$ cat src/rtl/strobe_byte_drain.sv
// Buffers strobed AW-bit words in a small FIFO and drains them MSB-first as bytes over valid/ready.
// Optional build macro DROP_COUNT_EN adds a saturating drop counter and an 8'hFF marker byte after overflow.
module strobe_byte_drain #(
  parameter int AW         = 64,
  parameter int DEPTH_LOG2 = 2
) (
  input  logic          clock,
  input  logic          reset,
  input  logic [AW-1:0] input_data,
  input  logic          input_enable,
  output logic [7:0]    byte_data,
  output logic          byte_valid,
  input  logic          byte_ready,
  output logic          overflow,
  input  logic          overflow_clear,
  output logic          empty
`ifdef DROP_COUNT_EN
  ,
  output logic [15:0]   drop_count
`endif
);

  localparam int DEPTH = 1 << DEPTH_LOG2;
  localparam int NB    = AW / 8;
  localparam int IDXW  = (NB > 1) ? $clog2(NB) : 1;

  localparam logic [DEPTH_LOG2:0] PTR_ONE  = 1;
  localparam logic [IDXW-1:0]     IDX_ONE  = 1;
  localparam logic [IDXW-1:0]     IDX_LAST = IDXW'(NB - 1);

  typedef enum logic [1:0] {
    IDLE = 2'd0,
    SEND = 2'd1,
    MARK = 2'd2
  } state_t;

  state_t state, state_nxt;

  // FIFO storage and pointers; the extra MSB is the wrap bit.
  logic [AW-1:0]         mem [DEPTH];
  logic [DEPTH_LOG2:0]   wr_ptr, rd_ptr;
  logic [DEPTH_LOG2-1:0] wr_addr, rd_addr;
  logic                  fifo_full, fifo_empty;
  logic                  push, drop, pop;

  logic [AW-1:0]   shift_reg;
  logic [IDXW-1:0] idx;
  logic            accept, last_byte;
  logic            load_mark, shift;
  logic            marker_pending;

  assign wr_addr    = wr_ptr[DEPTH_LOG2-1:0];
  assign rd_addr    = rd_ptr[DEPTH_LOG2-1:0];
  assign fifo_empty = (wr_ptr == rd_ptr);
  assign fifo_full  = (wr_addr == rd_addr) && (wr_ptr[DEPTH_LOG2] != rd_ptr[DEPTH_LOG2]);

  // A pop in the same cycle frees a slot, so a push into a full FIFO still lands.
  assign push = input_enable && (!fifo_full || pop);
  assign drop = input_enable && fifo_full && !pop;

  assign accept    = byte_valid && byte_ready;
  assign last_byte = (idx == IDX_LAST);

  assign byte_data = shift_reg[AW-1 -: 8];
  assign empty     = (state == IDLE) && fifo_empty;

  // NOTE: every clocked block uses non-blocking assignments so all registers update from pre-edge values.
  always_ff @(posedge clock or posedge reset) begin
    if (reset) begin
      wr_ptr <= '0;
      rd_ptr <= '0;
    end else begin
      if (push) wr_ptr <= wr_ptr + PTR_ONE;
      if (pop)  rd_ptr <= rd_ptr + PTR_ONE;
    end
  end

  // NOTE: storage has no reset; the pointers alone decide which entries are valid.
  always_ff @(posedge clock) begin
    if (push) mem[wr_addr] <= input_data;
  end

  always_ff @(posedge clock or posedge reset) begin
    if (reset) begin
      overflow <= 1'b0;
    end else if (drop) begin
      overflow <= 1'b1;
    end else if (overflow_clear) begin
      overflow <= 1'b0;
    end
  end

`ifdef DROP_COUNT_EN
  always_ff @(posedge clock or posedge reset) begin
    if (reset) begin
      drop_count <= '0;
    end else if (overflow_clear) begin
      drop_count <= drop ? 16'd1 : 16'd0;
    end else if (drop && (drop_count != 16'hFFFF)) begin
      drop_count <= drop_count + 16'd1;
    end
  end

  // Armed on the rising edge of overflow; consumed when the marker byte is loaded.
  always_ff @(posedge clock or posedge reset) begin
    if (reset) begin
      marker_pending <= 1'b0;
    end else begin
      if (load_mark)           marker_pending <= 1'b0;
      if (drop && !overflow)   marker_pending <= 1'b1;
    end
  end
`else
  assign marker_pending = 1'b0;
`endif

  always_ff @(posedge clock or posedge reset) begin
    if (reset) state <= IDLE;
    else       state <= state_nxt;
  end

  // NOTE: each combinational block assigns defaults first so no path leaves a signal unassigned (no latches).
  always_comb begin
    state_nxt = state;
    unique case (state)
      IDLE: begin
        if (!fifo_empty) state_nxt = marker_pending ? MARK : SEND;
      end
      SEND: begin
        if (accept && last_byte) begin
          if (fifo_empty) state_nxt = IDLE;
          else            state_nxt = marker_pending ? MARK : SEND;
        end
      end
      MARK: begin
        if (accept) state_nxt = fifo_empty ? IDLE : SEND;
      end
      default: state_nxt = IDLE;
    endcase
  end

  // A pop always feeds a word into SEND; a marker is loaded instead of popping.
  always_comb begin
    pop       = 1'b0;
    load_mark = 1'b0;
    shift     = 1'b0;
    unique case (state)
      IDLE: begin
        pop       = (state_nxt == SEND);
        load_mark = (state_nxt == MARK);
      end
      SEND: begin
        if (accept) begin
          if (last_byte) begin
            pop       = (state_nxt == SEND);
            load_mark = (state_nxt == MARK);
          end
          shift = !pop && !load_mark;
        end
      end
      MARK: begin
        if (accept) begin
          pop   = (state_nxt == SEND);
          shift = !pop;
        end
      end
      default: ;
    endcase
  end

  always_ff @(posedge clock or posedge reset) begin
    if (reset) begin
      shift_reg  <= '0;
      idx        <= '0;
      byte_valid <= 1'b0;
    end else begin
      byte_valid <= (state_nxt != IDLE);
      if (pop) begin
        shift_reg <= mem[rd_addr];
        idx       <= '0;
      end else if (load_mark) begin
        shift_reg            <= '0;
        shift_reg[AW-1 -: 8] <= 8'hFF;
        idx                  <= '0;
      end else if (shift) begin
        shift_reg <= shift_reg << 8;
        idx       <= idx + IDX_ONE;
      end
    end
  end

endmodule
$ cat config.mk
export PLATFORM = asap7
export DESIGN_NAME = strobe_byte_drain
export DESIGN_NICKNAME = d
export VERILOG_FILES = /design/src/rtl/strobe_byte_drain.sv
export SDC_FILE = /design/constraint.sdc
export NUM_CORES = 1
export LEC_CHECK = 0
export BUFFER_PORTS_ARGS = -buffer_cell BUFx2_ASAP7_75t_R
export CORE_ASPECT_RATIO = 1.4
export CORE_MARGIN = 1.5
export CORE_UTILIZATION = 55
export CORNER = WC
export DETAILED_ROUTE_END_ITERATION = 12
export PLACE_DENSITY = 0.75
export RECOVER_POWER = 100
export SLEW_MARGIN = 5
export SYNTH_ARGS = -nofsm -noshare
export SYNTH_HDL_FRONTEND = slang
export SYNTH_SLANG_ARGS = --single-unit
$ cat constraint.sdc
# times in ps, capacitances in fF
create_clock -name clock -period 560 [get_ports clock]
set_input_delay 84 -clock clock [delete_from_list [all_inputs] [get_ports clock]]
set_output_delay 84 -clock clock [all_outputs]
set_load 10 [all_outputs]
## Yosys cells after proc, flatten, opt, wreduce, memory -nomap -nowiden

Memory sizes are Yosys's and may differ from the RTL's.
Cells that the tools add are included.

- $add $sub $neg: 3
- Multiply operators: 0
- Divide/modulo/power cells: 0
- Magnitude comparators: 0
- Equality and inequality tests: 8
- Shift-type cells: 0
- Mux-type cells: 29
- Bitwise operators: 0
- Reduce and logical (&&, ||, !) cells: 18

Operator list:

| operator | number |
|---|---|
| $mux W64 | 3 |
| $mux W1 | 16 |
| $add A3 B1 Y3 const B | 3 |
| $mux W3 | 3 |
| $logic_and A1 B1 Y1 | 8 |
| $mux W2 | 3 |
| $pmux W2 S3 | 1 |
| $logic_not A1 Y1 | 5 |
| $eq A2 B1 Y1 const B | 2 |
| $eq A2 B2 Y1 const B | 2 |
| $pmux W1 S2 | 2 |
| $reduce_bool A2 Y1 | 2 |
| $eq A3 B3 Y1 | 1 |
| $eq A3 B3 Y1 const B | 1 |
| $pmux W1 S3 | 1 |
| $reduce_bool A3 Y1 | 1 |
| $eq A2 B2 Y1 | 1 |
| $logic_not A2 Y1 | 1 |
| $logic_or A1 B1 Y1 | 1 |
| $ne A1 B1 Y1 | 1 |

- Bits in registers: 77
- Latch bits: 0
- Memory bits (writable): 256
- Memory bits (read-only): 0
- Input port bits: 69
- Output and inout port bits: 11
- Word-level logic and storage cells: 66
- Memories: 1

Memories:

| name | depth | width | read ports | clocked after Yosys merged registers in | write ports | line | text |
|---|---|---|---|---|---|---|---|
| mem | 4 | 64 | 1 | 0 | 1 | 40 | `logic [AW-1:0] mem [DEPTH];` |

## Longest topological paths before layout

Gate-level depths: netlist of run 1.

- Depth in word-level cells: 15
- Depth in mapped cells: 9
- Mapped depth without buffers: 5

## Worst setup path after synthesis of run 1

OpenSTA, ideal clock, no wires.

- Kind: flip-flop to flip-flop
- Start point: reg byte_valid
- End point: mem mem[0][58]
- Setup time: 28.9 ps
- Arrival time: 442.9 ps
- Required time: 531.1 ps
- Path slack: 88.2 ps
- Cell stages (with the launch flop): 9
- Buffers on the path: 3
- Period minus slack after synthesis: 471.8 ps
- Cell sequence: DFFASRHQNx1 -> INVx2 -> AO31x2 -> AO211x2 -> BUFx4f -> BUFx4f -> BUFx4f -> AND3x1 -> AO21x1

- Cells in the longest elaborated chain, start to end: 14
- Elaborated cells between the ends (all ways): 16
- Classes of those cells: eq/ne (1); mux (11); reduce/logical (4)

Ends and longest elaborated chain:

| what | line | text |
|---|---|---|
| from (decl) | 12 | `output logic byte_valid,` |
| from (signal assigned) | 177 | `byte_valid <= (state_nxt != IDLE);` |
| $logic_and A1 B1 Y1 * | 61 | `assign accept = byte_valid && byte_ready;` |
| $logic_and A1 B1 Y1 | 130 | `if (accept && last_byte) begin` |
| $mux W2 | 130 |  |
| $pmux W2 S3 | 125 | `unique case (state)` |
| $eq A2 B1 Y1 | 149, 155, 163 |  |
| $mux W1 | 154 | `if (last_byte) begin` |
| $mux W1 | 153 | `if (accept) begin` |
| $mux W1 | 147 | `unique case (state)` |
| $mux W1 | 153 |  |
| $pmux W1 S3 * | 147 |  |
| $logic_or A1 B1 Y1 * | 58 | `assign push = input_enable && (!fifo_full \|\| pop);` |
| $logic_and A1 B1 Y1 * | 58 |  |
| $mux W1 * | 80 | `if (push) mem[wr_addr] <= input_data;` |
| $mux W1 (implied by the code) * | 80 |  |
| to (decl) | 40 |  |

Every way passes the cells marked *; elsewhere a longest branch is shown, timed or not. The select of a mux whose other input is x is not followed.

## Worst setup path in the final report of run 1

- Start point: reg byte_valid
- End point: mem mem[2][24]

The elaborated chain is that of the path after synthesis.

==> results.cfg, run 1 <==
[synth]
synth-seq-area-share = 0.436
synthFlopType = DFFHQNx1
synth_seq_cells = 333
synthAdderAreaFrac = 0
avgSynthCellArea_um2 = 0.129
synthArstFlopShare = 0.231
synth_compound_area_frac = 0.308
synth_comb_area_leader = compound AO/OA/AOI/OAI gates
syn-cell-area_um2 = 238
synthSimpleGateAreaFrac = 0.152
synth_cells = 1842
synth-xor-area-share = 0.00490
ys_warn_count = 1
netlist-cell-type-count = 39

[detailed_routing]
drcViolationCount = 0
totalWireLength_um = 5100
antenna_left = 0
routed_via_density = 7.75
drt_iter0_markers = 463
drt-pass1-iter-count = 4
vias = 16677
wl_per_cell_um = 2.37

[final_layout]
area_growth_pct = 7.42
largest_reg_flops = 256
mostFrequentLayoutCells = DFFHQNx1 (256), AO21x1 (252), INVx1 (212)
drive_gt1_frac = 0.285
final_common_cell = DFFHQNx1
antenna_cells = 0
nets = 2029

[die]
core_um2 = 426
initial_core_util = 0.558
die_x_um = 20.6
ioPinCount = 80
die_y_um = 27.6
die_area_um2 = 569
fp-row-count = 90

[run_status]
status = complete, but fails checks
violations = max-slew violations

[critical_path]
end_kind = flip-flop
worstSetupPathType = flip-flop to flip-flop
crit_arrival_ps = 644
slowest_delay_ps = 109
crit_path_cell_trace = INVx1, AO31x2, AO211x2, AND2x4, BUFx2, AO21x1
crit_slowest_cell = DFFASRHQNx1
critPathRequiredTime_ps = 664
cp_max_fo = 24
r2r_cells = 6
start_kind = flip-flop

[timing]
rsz0062_at_grt = false
hold_viol_final = 0
clock_skew_ps = 13.2
tns_ps = 0
fmax_mhz = 1850
slew_headroom = -1.20
min_period_ps = 540
layout_worst_path_cycle_share = 0.965
slew_viol_final = 48
worst_pin_slew_ps = 704
finalSetupViolCount = 0

[pwr]
leakagePower_nw = 2760
p_total_mw = 3.10
p_per_area_nw_per_um2 = 12100
peakVddDrop_mv = 5.61

[grt]
grt_pass1_wl_um = 7920
grt_use_total = 0.105
grt_start_max_net_pins = 88
grt_pass1_vias = 15296
grt-ovfl-total = 0

[clocking]
clk_pin_slew_ps = 24
numCtsBuffers = 19
h-tree-depth = 1
cts.path.max_buffers = 3
clockRootBuffer = BUFx8
clk_latency_ps = 127
cts.sinks = 333
post-cts-setup-buffers = 0
cts_tree = built

[placed_design]
dpl.hpwl_um = 3150
io_buffers = 79
gp_congestion = 0.554

[hold_path]
whs_path_depth = 2
hold_class = primary input to flip-flop

[run]
cap_violations = 0
==> area by class of cell <==
class / instances / area, µm²
tap: 180 / 5.25
clock inverter: 5 / 0.408
clock buffer: 28 / 7.25
multi-input combinational: 1121 / 111
fill: 2298 / 171
tie: 77 / 3.37
inverter: 213 / 9.36
timing repair buffer: 195 / 15.4
sequential: 333 / 104
==> path summary, 6_finish.rpt <==
check                                         start                        end  slack [ps]
hold / removal                       input_data[55]       mem[2][55]$_DFFE_PP_           5
min in group asynchronous                     reset  shift_reg[39]$_DFFE_PP0P_         156
max in group asynchronous                     reset   shift_reg[7]$_DFFE_PP0P_          69
hold reg to reg            shift_reg[6]$_DFFE_PP0P_   shift_reg[6]$_DFFE_PP0P_          87
setup reg to reg               byte_valid$_DFF_PP0_       mem[2][24]$_DFFE_PP_          20
setup / recovery               byte_valid$_DFF_PP0_       mem[2][24]$_DFFE_PP_          20
==> cell usage after synthesis (2+ instances only) <==
cell type	count	area, µm²
DFFHQNx1	256	74.6
AO21x1	252	22.0
INVx1	212	9.27
NAND2x1	181	15.8
OA21x2	178	18.2
AND3x1	138	12.1
BUFx2	136	9.91
OA211x2	120	14.0
DFFASRHQNx1	77	29.2
AOI21x1	72	8.40
OR3x1	67	5.86
OAI21x1	49	5.72
BUFx3	18	1.57
AO21x2	13	1.33
BUFx4f	12	1.40
NOR2x1	11	0.962
OAI22x1	9	1.31
BUFx6f	6	0.875
AND2x2	4	0.350
AO31x2	4	0.933
XNOR2x2	4	0.642
OA31x2	3	0.656
XNOR2x1	3	0.525
NOR3x1	2	0.321
==> worst max-delay path: cells and delay by family (launching register included) <==
kind                   cells  cell delay [ps]
and+or+nand+nor            1               70
DFF                        1              109
buffers and inverters      2              153
AOI/OAI and AO/OA          3              175
==> cells by family after synthesis <==
| group | after synthesis |
|---|---|
| and+or+nand+nor | 409 |
| DFF | 333 |
| AOI/OAI and AO/OA | 705 |
| buffers and inverters | 387 |
| other | 1 |
| xor gates and xnor gates | 7 |
==> power breakdown <==
part | switching [mW] | internal (mW) | total [mW]
combinational | 0.767 | 0.701 | 1.47
sequential | 0.167 | 1.06 | 1.22
clock | 0.191 | 0.214 | 0.405
==> metrics by stage <==
stage,cell area [µm²],hold slack (ps),std cells,worst slack [ps],utilization
detailed placement,244,87.2,2054,57.0,0.571
CTS,256,0.177,2151,8.46,0.600
finish,256,4.95,2152,19.8,0.600
global route,256,0.889,2152,5.87,0.600
floorplan,241,73.6,1918,88.2,-
global placement,244,86.2,2054,70.4,0.571
==> what timing repair did <==
action	CTS	global route
setup endpoints to repair	1	1
endpoints found under the hold margin	63	1
hold buffers	64	1
gates resized for setup	2	1
==> routing by layer <==
| layer | GRT usage | part of all wire | vias up | wire [µm] |
|---|---|---|---|---|
| M4 | 0.0152 | 0.091 | 77 | 464 |
| M7 | 0 | 0 | - | 0 |
| M1 | - | - | 6361 | - |
| M5 | 0.0151 | 0.017 | 2 | 89 |
| M3 | 0.236 | 0.53 | 911 | 2690 |
| M2 | 0.237 | 0.36 | 9326 | 1850 |
| M6 | 0 | 0.00020 | 0 | 1 |
No activity file was read; power rests on OpenSTA's default activity.
==> run 2, diff against run 1 <==
- HOLD_SLACK_MARGIN: unset -> 8.0
==> run 2 against run 1 <==
The run still ends with max-slew violations unresolved. Routed wire length up 0.14%. Sequential cell count unchanged. Setup slack worse by 3.1 ps. Clock-buffer cell count did not move. Highest routed layer is now M5.
==> results.cfg, run 2 (synthesis results as in run 1) <==
[placed_design]
io_buffers = 79
gp_congestion = 0.554
dpl.hpwl_um = 3150

[detailed_routing]
drt_iter0_markers = 466
routed_via_density = 7.78
antenna_left = 0
totalWireLength_um = 5100
drcViolationCount = 0
drt-pass1-iter-count = 3
wl_per_cell_um = 2.37
vias = 16751

[run]
cap_violations = 0

[grt]
grt-ovfl-total = 0
grt_pass1_wl_um = 7930
grt_use_total = 0.105
grt_pass1_vias = 15304
grt_start_max_net_pins = 88

[timing]
layout_worst_path_cycle_share = 0.970
finalSetupViolCount = 0
clock_skew_ps = 13.0
slew_headroom = -1.17
slew_viol_final = 80
holdWs_ps = 18.8
min_period_ps = 543
worst_pin_slew_ps = 694
tns_ps = 0
rsz0062_at_grt = false
fmax_mhz = 1840
hold_viol_final = 0

[pwr]
peakVddDrop_mv = 5.63
p_per_area_nw_per_um2 = 12100
leakagePower_nw = 2760

[die]
die_x_um = 20.6
die_area_um2 = 569
ioPinCount = 80
die_y_um = 27.6
initial_core_util = 0.558
core_um2 = 426
fp-row-count = 90

[final_layout]
final_common_cell = DFFHQNx1
mostFrequentLayoutCells = DFFHQNx1 (256), AO21x1 (252), INVx1 (212)
area_growth_pct = 7.45
largest_reg_flops = 256
drive_gt1_frac = 0.285
antenna_cells = 0
nets = 2030

[clocking]
clk_pin_slew_ps = 25
post-cts-setup-buffers = 0
clockRootBuffer = BUFx8
h-tree-depth = 1
cts.sinks = 333
clk_latency_ps = 127
cts.path.max_buffers = 3
cts_tree = built
numCtsBuffers = 19

[critical_path]
cp_max_fo = 24
worstSetupPathType = flip-flop to flip-flop
start_kind = flip-flop
critPathRequiredTime_ps = 663
crit_arrival_ps = 647
timing.rr.start = byte_valid$_DFF_PP0_
rrSetupSlack_ps = 17
r2r-end = mem[2][24]$_DFFE_PP_
r2r_cells = 6
end_kind = flip-flop

[hold_path]
hold_class = primary input to flip-flop
worstHoldStart = input_enable
whs_path_depth = 3
holdPathEnd = overflow$_DFFE_PP0P_

[run_status]
violations = max-slew violations
status = complete, but fails checks
run 2: changes by cell type in the layout (fill, tap and decap cells not counted):
cell | previous run | this run
BUFx2 | 165 | 166
run 2: critical path, stage by stage (launching register included):
cell and delay (ps):
DFFASRHQNx1 110, INVx1 56, AO31x2 56, AO211x2 69, AND2x4 70, BUFx2 99, AO21x1 51
run 2: how the worst max path moves through the flow:
stage | end | cells past startpoint | startpoint
global route | empty | 4 | wr_ptr[2]$_DFFE_PP0P_
floorplan | mem[0][58]$_DFFE_PP_ | 8 | byte_valid$_DFF_PP0_
CTS | empty | 4 | rd_ptr[2]$_DFFE_PP0P_
global placement | mem[1][49]$_DFFE_PP_ | 6 | byte_valid$_DFF_PP0_
detailed placement | shift_reg[30]$_DFFE_PP0P_ | 6 | rd_ptr[2]$_DFFE_PP0P_
finish | mem[2][24]$_DFFE_PP_ | 6 | byte_valid$_DFF_PP0_
run 2: where the power goes:
| part | total (mW) | internal [mW] | switching, mW | leakage [nW] |
|---|---|---|---|---|
| sequential | 1.22 | 1.06 | 0.167 | 975 |
| clock | 0.406 | 0.214 | 0.191 | 161 |
| combinational | 1.47 | 0.701 | 0.767 | 1630 |
| total | 3.10 | 1.97 | 1.13 | 2760 |
run 2: metrics by stage:
stage	util	cells	total power, mW	setup slack, ps	area, µm²
2_1_floorplan	-	1918	2.56	88.2	241
3_3_place_gp	0.571	2054	2.68	70.4	244
5_1_grt	0.600	2153	3.20	5.87	256
6_report	0.600	2153	3.10	16.7	256
4_1_cts	0.601	2153	3.10	8.46	256
3_5_place_dp	0.571	2054	2.69	57.0	244
run 2: cell type report:
type                       count  area (µm²)
clock buffer                  28        7.25
clock inverter                 5       0.408
tie                           77        3.37
tap                          180        5.25
multi-input combinational   1121         111
inverter                     213        9.36
timing repair buffer         196        15.5
fill                        2297         171
sequential                   333         104
run 2: metal layers:
metal  GRT usage  vias up  routed length (µm)
M3         0.236      910                2700
M2         0.237     9400                1840
M6             0        0                   0
M5        0.0153        0                  89
M4        0.0152       78                 467
M7             0        -                   0
M1             -     6363                   -
run 2: timing repair:
item	in CTS	in global routing
gates resized for setup	2	1
setup endpoints to repair	1	1
hold buffers	66	0
endpoints found under the hold margin	66	0
==> run 3, diff against run 2 <==
- CORE_UTILIZATION: 55 -> 24
- PLACE_DENSITY: 0.75 -> unset
==> run 3 against run 2 <==
The run still ends with max-slew violations unresolved. Routed wire length up 13%. Die area up 110%. Non-clock buffer count up 8. Global-route usage down 4.9 points. Core utilization down 33 points. Setup slack better by 8.9 ps. Final cell count up 8.0%. Register-to-register slack better by 9 ps. Clock skew down 1.5 ps. Clock power up 8.9%. Critical path depth unchanged.
==> results.cfg, run 3 (synthesis results as in run 1) <==
[die]
die_area_um2 = 1190
die_x_um = 29.6
initial_core_util = 0.242
fp-row-count = 137
core_um2 = 983
die_y_um = 40.3
ioPinCount = 80

[pwr]
p_per_area_nw_per_um2 = 12000
p_total_mw = 3.14
leakagePower_nw = 2800
peakVddDrop_mv = 5.26

[clocking]
numCtsBuffers = 19
clockRootBuffer = BUFx8
cts_tree = built
h-tree-depth = 1
cts.sinks = 333
clk_pin_slew_ps = 25
clk_latency_ps = 129
cts.path.max_buffers = 3

[placed_design]
place_area_um2 = 249
gp_congestion = 0.566
io_buffers = 79
dpl.hpwl_um = 3840

[grt]
grt-ovfl-total = 0
grt_start_max_net_pins = 67
grt_pass1_wl_um = 8660
grt_use_total = 0.0562
grt_pass1_vias = 15383

[critical_path]
crit_slowest_cell = DFFASRHQNx1
rrSetupSlack_ps = 26
r2r-end = mem[1][38]$_DFFE_PP_
crit_arrival_ps = 637
r2r_cells = 6
start_kind = flip-flop
cp_max_fo = 41
timing.rr.start = byte_valid$_DFF_PP0_
worstSetupPathType = flip-flop to flip-flop
crit_path_cell_trace = INVx1, AO31x2, AO211x2, BUFx3, AND3x1, AO21x1
slowest_delay_ps = 108
end_kind = flip-flop
critPathRequiredTime_ps = 663
critPathTopFamily = buffers and inverters
path_buf_inv = 2

[detailed_routing]
wl_per_cell_um = 2.47
dr_wl_m4_um = 459
wl_m2_um = 2250
drcViolationCount = 0
antenna_left = 0
highest_layer = M5
drt-pass1-iter-count = 4
routed_via_density = 7.20
totalWireLength_um = 5740
drt_iter0_markers = 377
vias = 16738
wl_m3_um = 2920

[final_layout]
fin_area_um2 = 262
nets = 2038
final_common_cell = DFFHQNx1
largest_reg_flops = 256
antenna_cells = 0
area_growth_pct = 10.1
drive_gt1_frac = 0.289
fillers = 4271
mostFrequentLayoutCells = DFFHQNx1 (256), AO21x1 (252), INVx1 (211)

[timing]
tns_ps = 0
rsz0062_at_grt = false
clock_skew_ps = 11.4
fmax_mhz = 1870
hold_viol_final = 0
slew_headroom = -0.616
worst_pin_slew_ps = 517
layout_worst_path_cycle_share = 0.954
slew_viol_final = 38
finalSetupViolCount = 0
min_period_ps = 534

[hold_path]
holdPathEnd = overflow$_DFFE_PP0P_
worstHoldStart = overflow_clear
hold_class = primary input to flip-flop
whs_path_depth = 4

[run]
cap_violations = 0

[run_status]
violations = max-slew violations
status = complete, but fails checks
[run 3: cell count changes in the layout (fill, tap and decap cells not counted), moves of 2 or more]
cell / change
INVx5: -2
INVx3: -2
BUFx3: +6
BUFx10: +3
[run 3: stage by stage]
stage               hold WS [ps]  setup slack [ps]   util  std cells
floorplan                   73.6              88.2      -       1918
global placement            83.7              40.5  0.253       2219
detailed placement          85.6              31.2  0.253       2219
CTS                         9.47              2.86  0.267       2323
global route                9.66              4.12  0.267       2325
finish                      15.0              25.6  0.267       2325
[run 3: routing by layer]
layer	GRT usage	vias up
M1	-	6378
M3	0.120	841
M7	0	-
M5	0.00908	0
M2	0.131	9448
M6	0	0
M4	0.0111	71
[run 3: layout make-up]
| type | count | area (µm²) | share of cell area |
|---|---|---|---|
| clock buffer | 32 | 8.28 | 0.0316 |
| tap | 343 | 10.0 | 0.0381 |
| inverter | 213 | 9.37 | 0.0358 |
| timing repair buffer | 204 | 16.2 | 0.0619 |
| clock inverter | 2 | 0.262 | 0.00100 |
| tie | 77 | 3.37 | 0.0128 |
| sequential | 333 | 104 | 0.396 |
| multi-input combinational | 1121 | 111 | 0.423 |
[run 3: how the worst max path moves through the flow]
stage                                from                         to  slack [ps]  cells after the start
floorplan            byte_valid$_DFF_PP0_       mem[0][58]$_DFFE_PP_          88                      8
global placement    rd_ptr[1]$_DFFE_PP0P_  shift_reg[49]$_DFFE_PP0P_          41                      6
detailed placement  rd_ptr[1]$_DFFE_PP0P_  shift_reg[49]$_DFFE_PP0P_          31                      6
CTS                 rd_ptr[2]$_DFFE_PP0P_                      empty           3                      4
global route        rd_ptr[0]$_DFFE_PP0P_                      empty           4                      4
finish               byte_valid$_DFF_PP0_       mem[1][38]$_DFFE_PP_          26                      6
[run 3: worst reg2reg max path: stages (launching register included)]
cell and delay [ps]:
DFFASRHQNx1 108, INVx1 55, AO31x2 56, AO211x2 71, BUFx3 103, AND3x1 90, AO21x1 26
[run 3: report_power, final]
group / switching (mW) / total, mW / leakage (nW) / internal, mW
Clock: 0.197 / 0.442 / 181 / 0.245
Combinational: 0.774 / 1.48 / 1640 / 0.706
Sequential: 0.165 / 1.22 / 975 / 1.05
Total: 1.14 / 3.14 / 2800 / 2.01
[run 3: repair_timing]
action | in CTS | in global routing
gates resized for setup | 3 | 1
hold endpoints to repair | 189 | 0
hold buffers | 67 | 0
endpoints found under the setup margin | 1 | 6
pin swaps | 0 | 1
setup buffers | 3 | 2
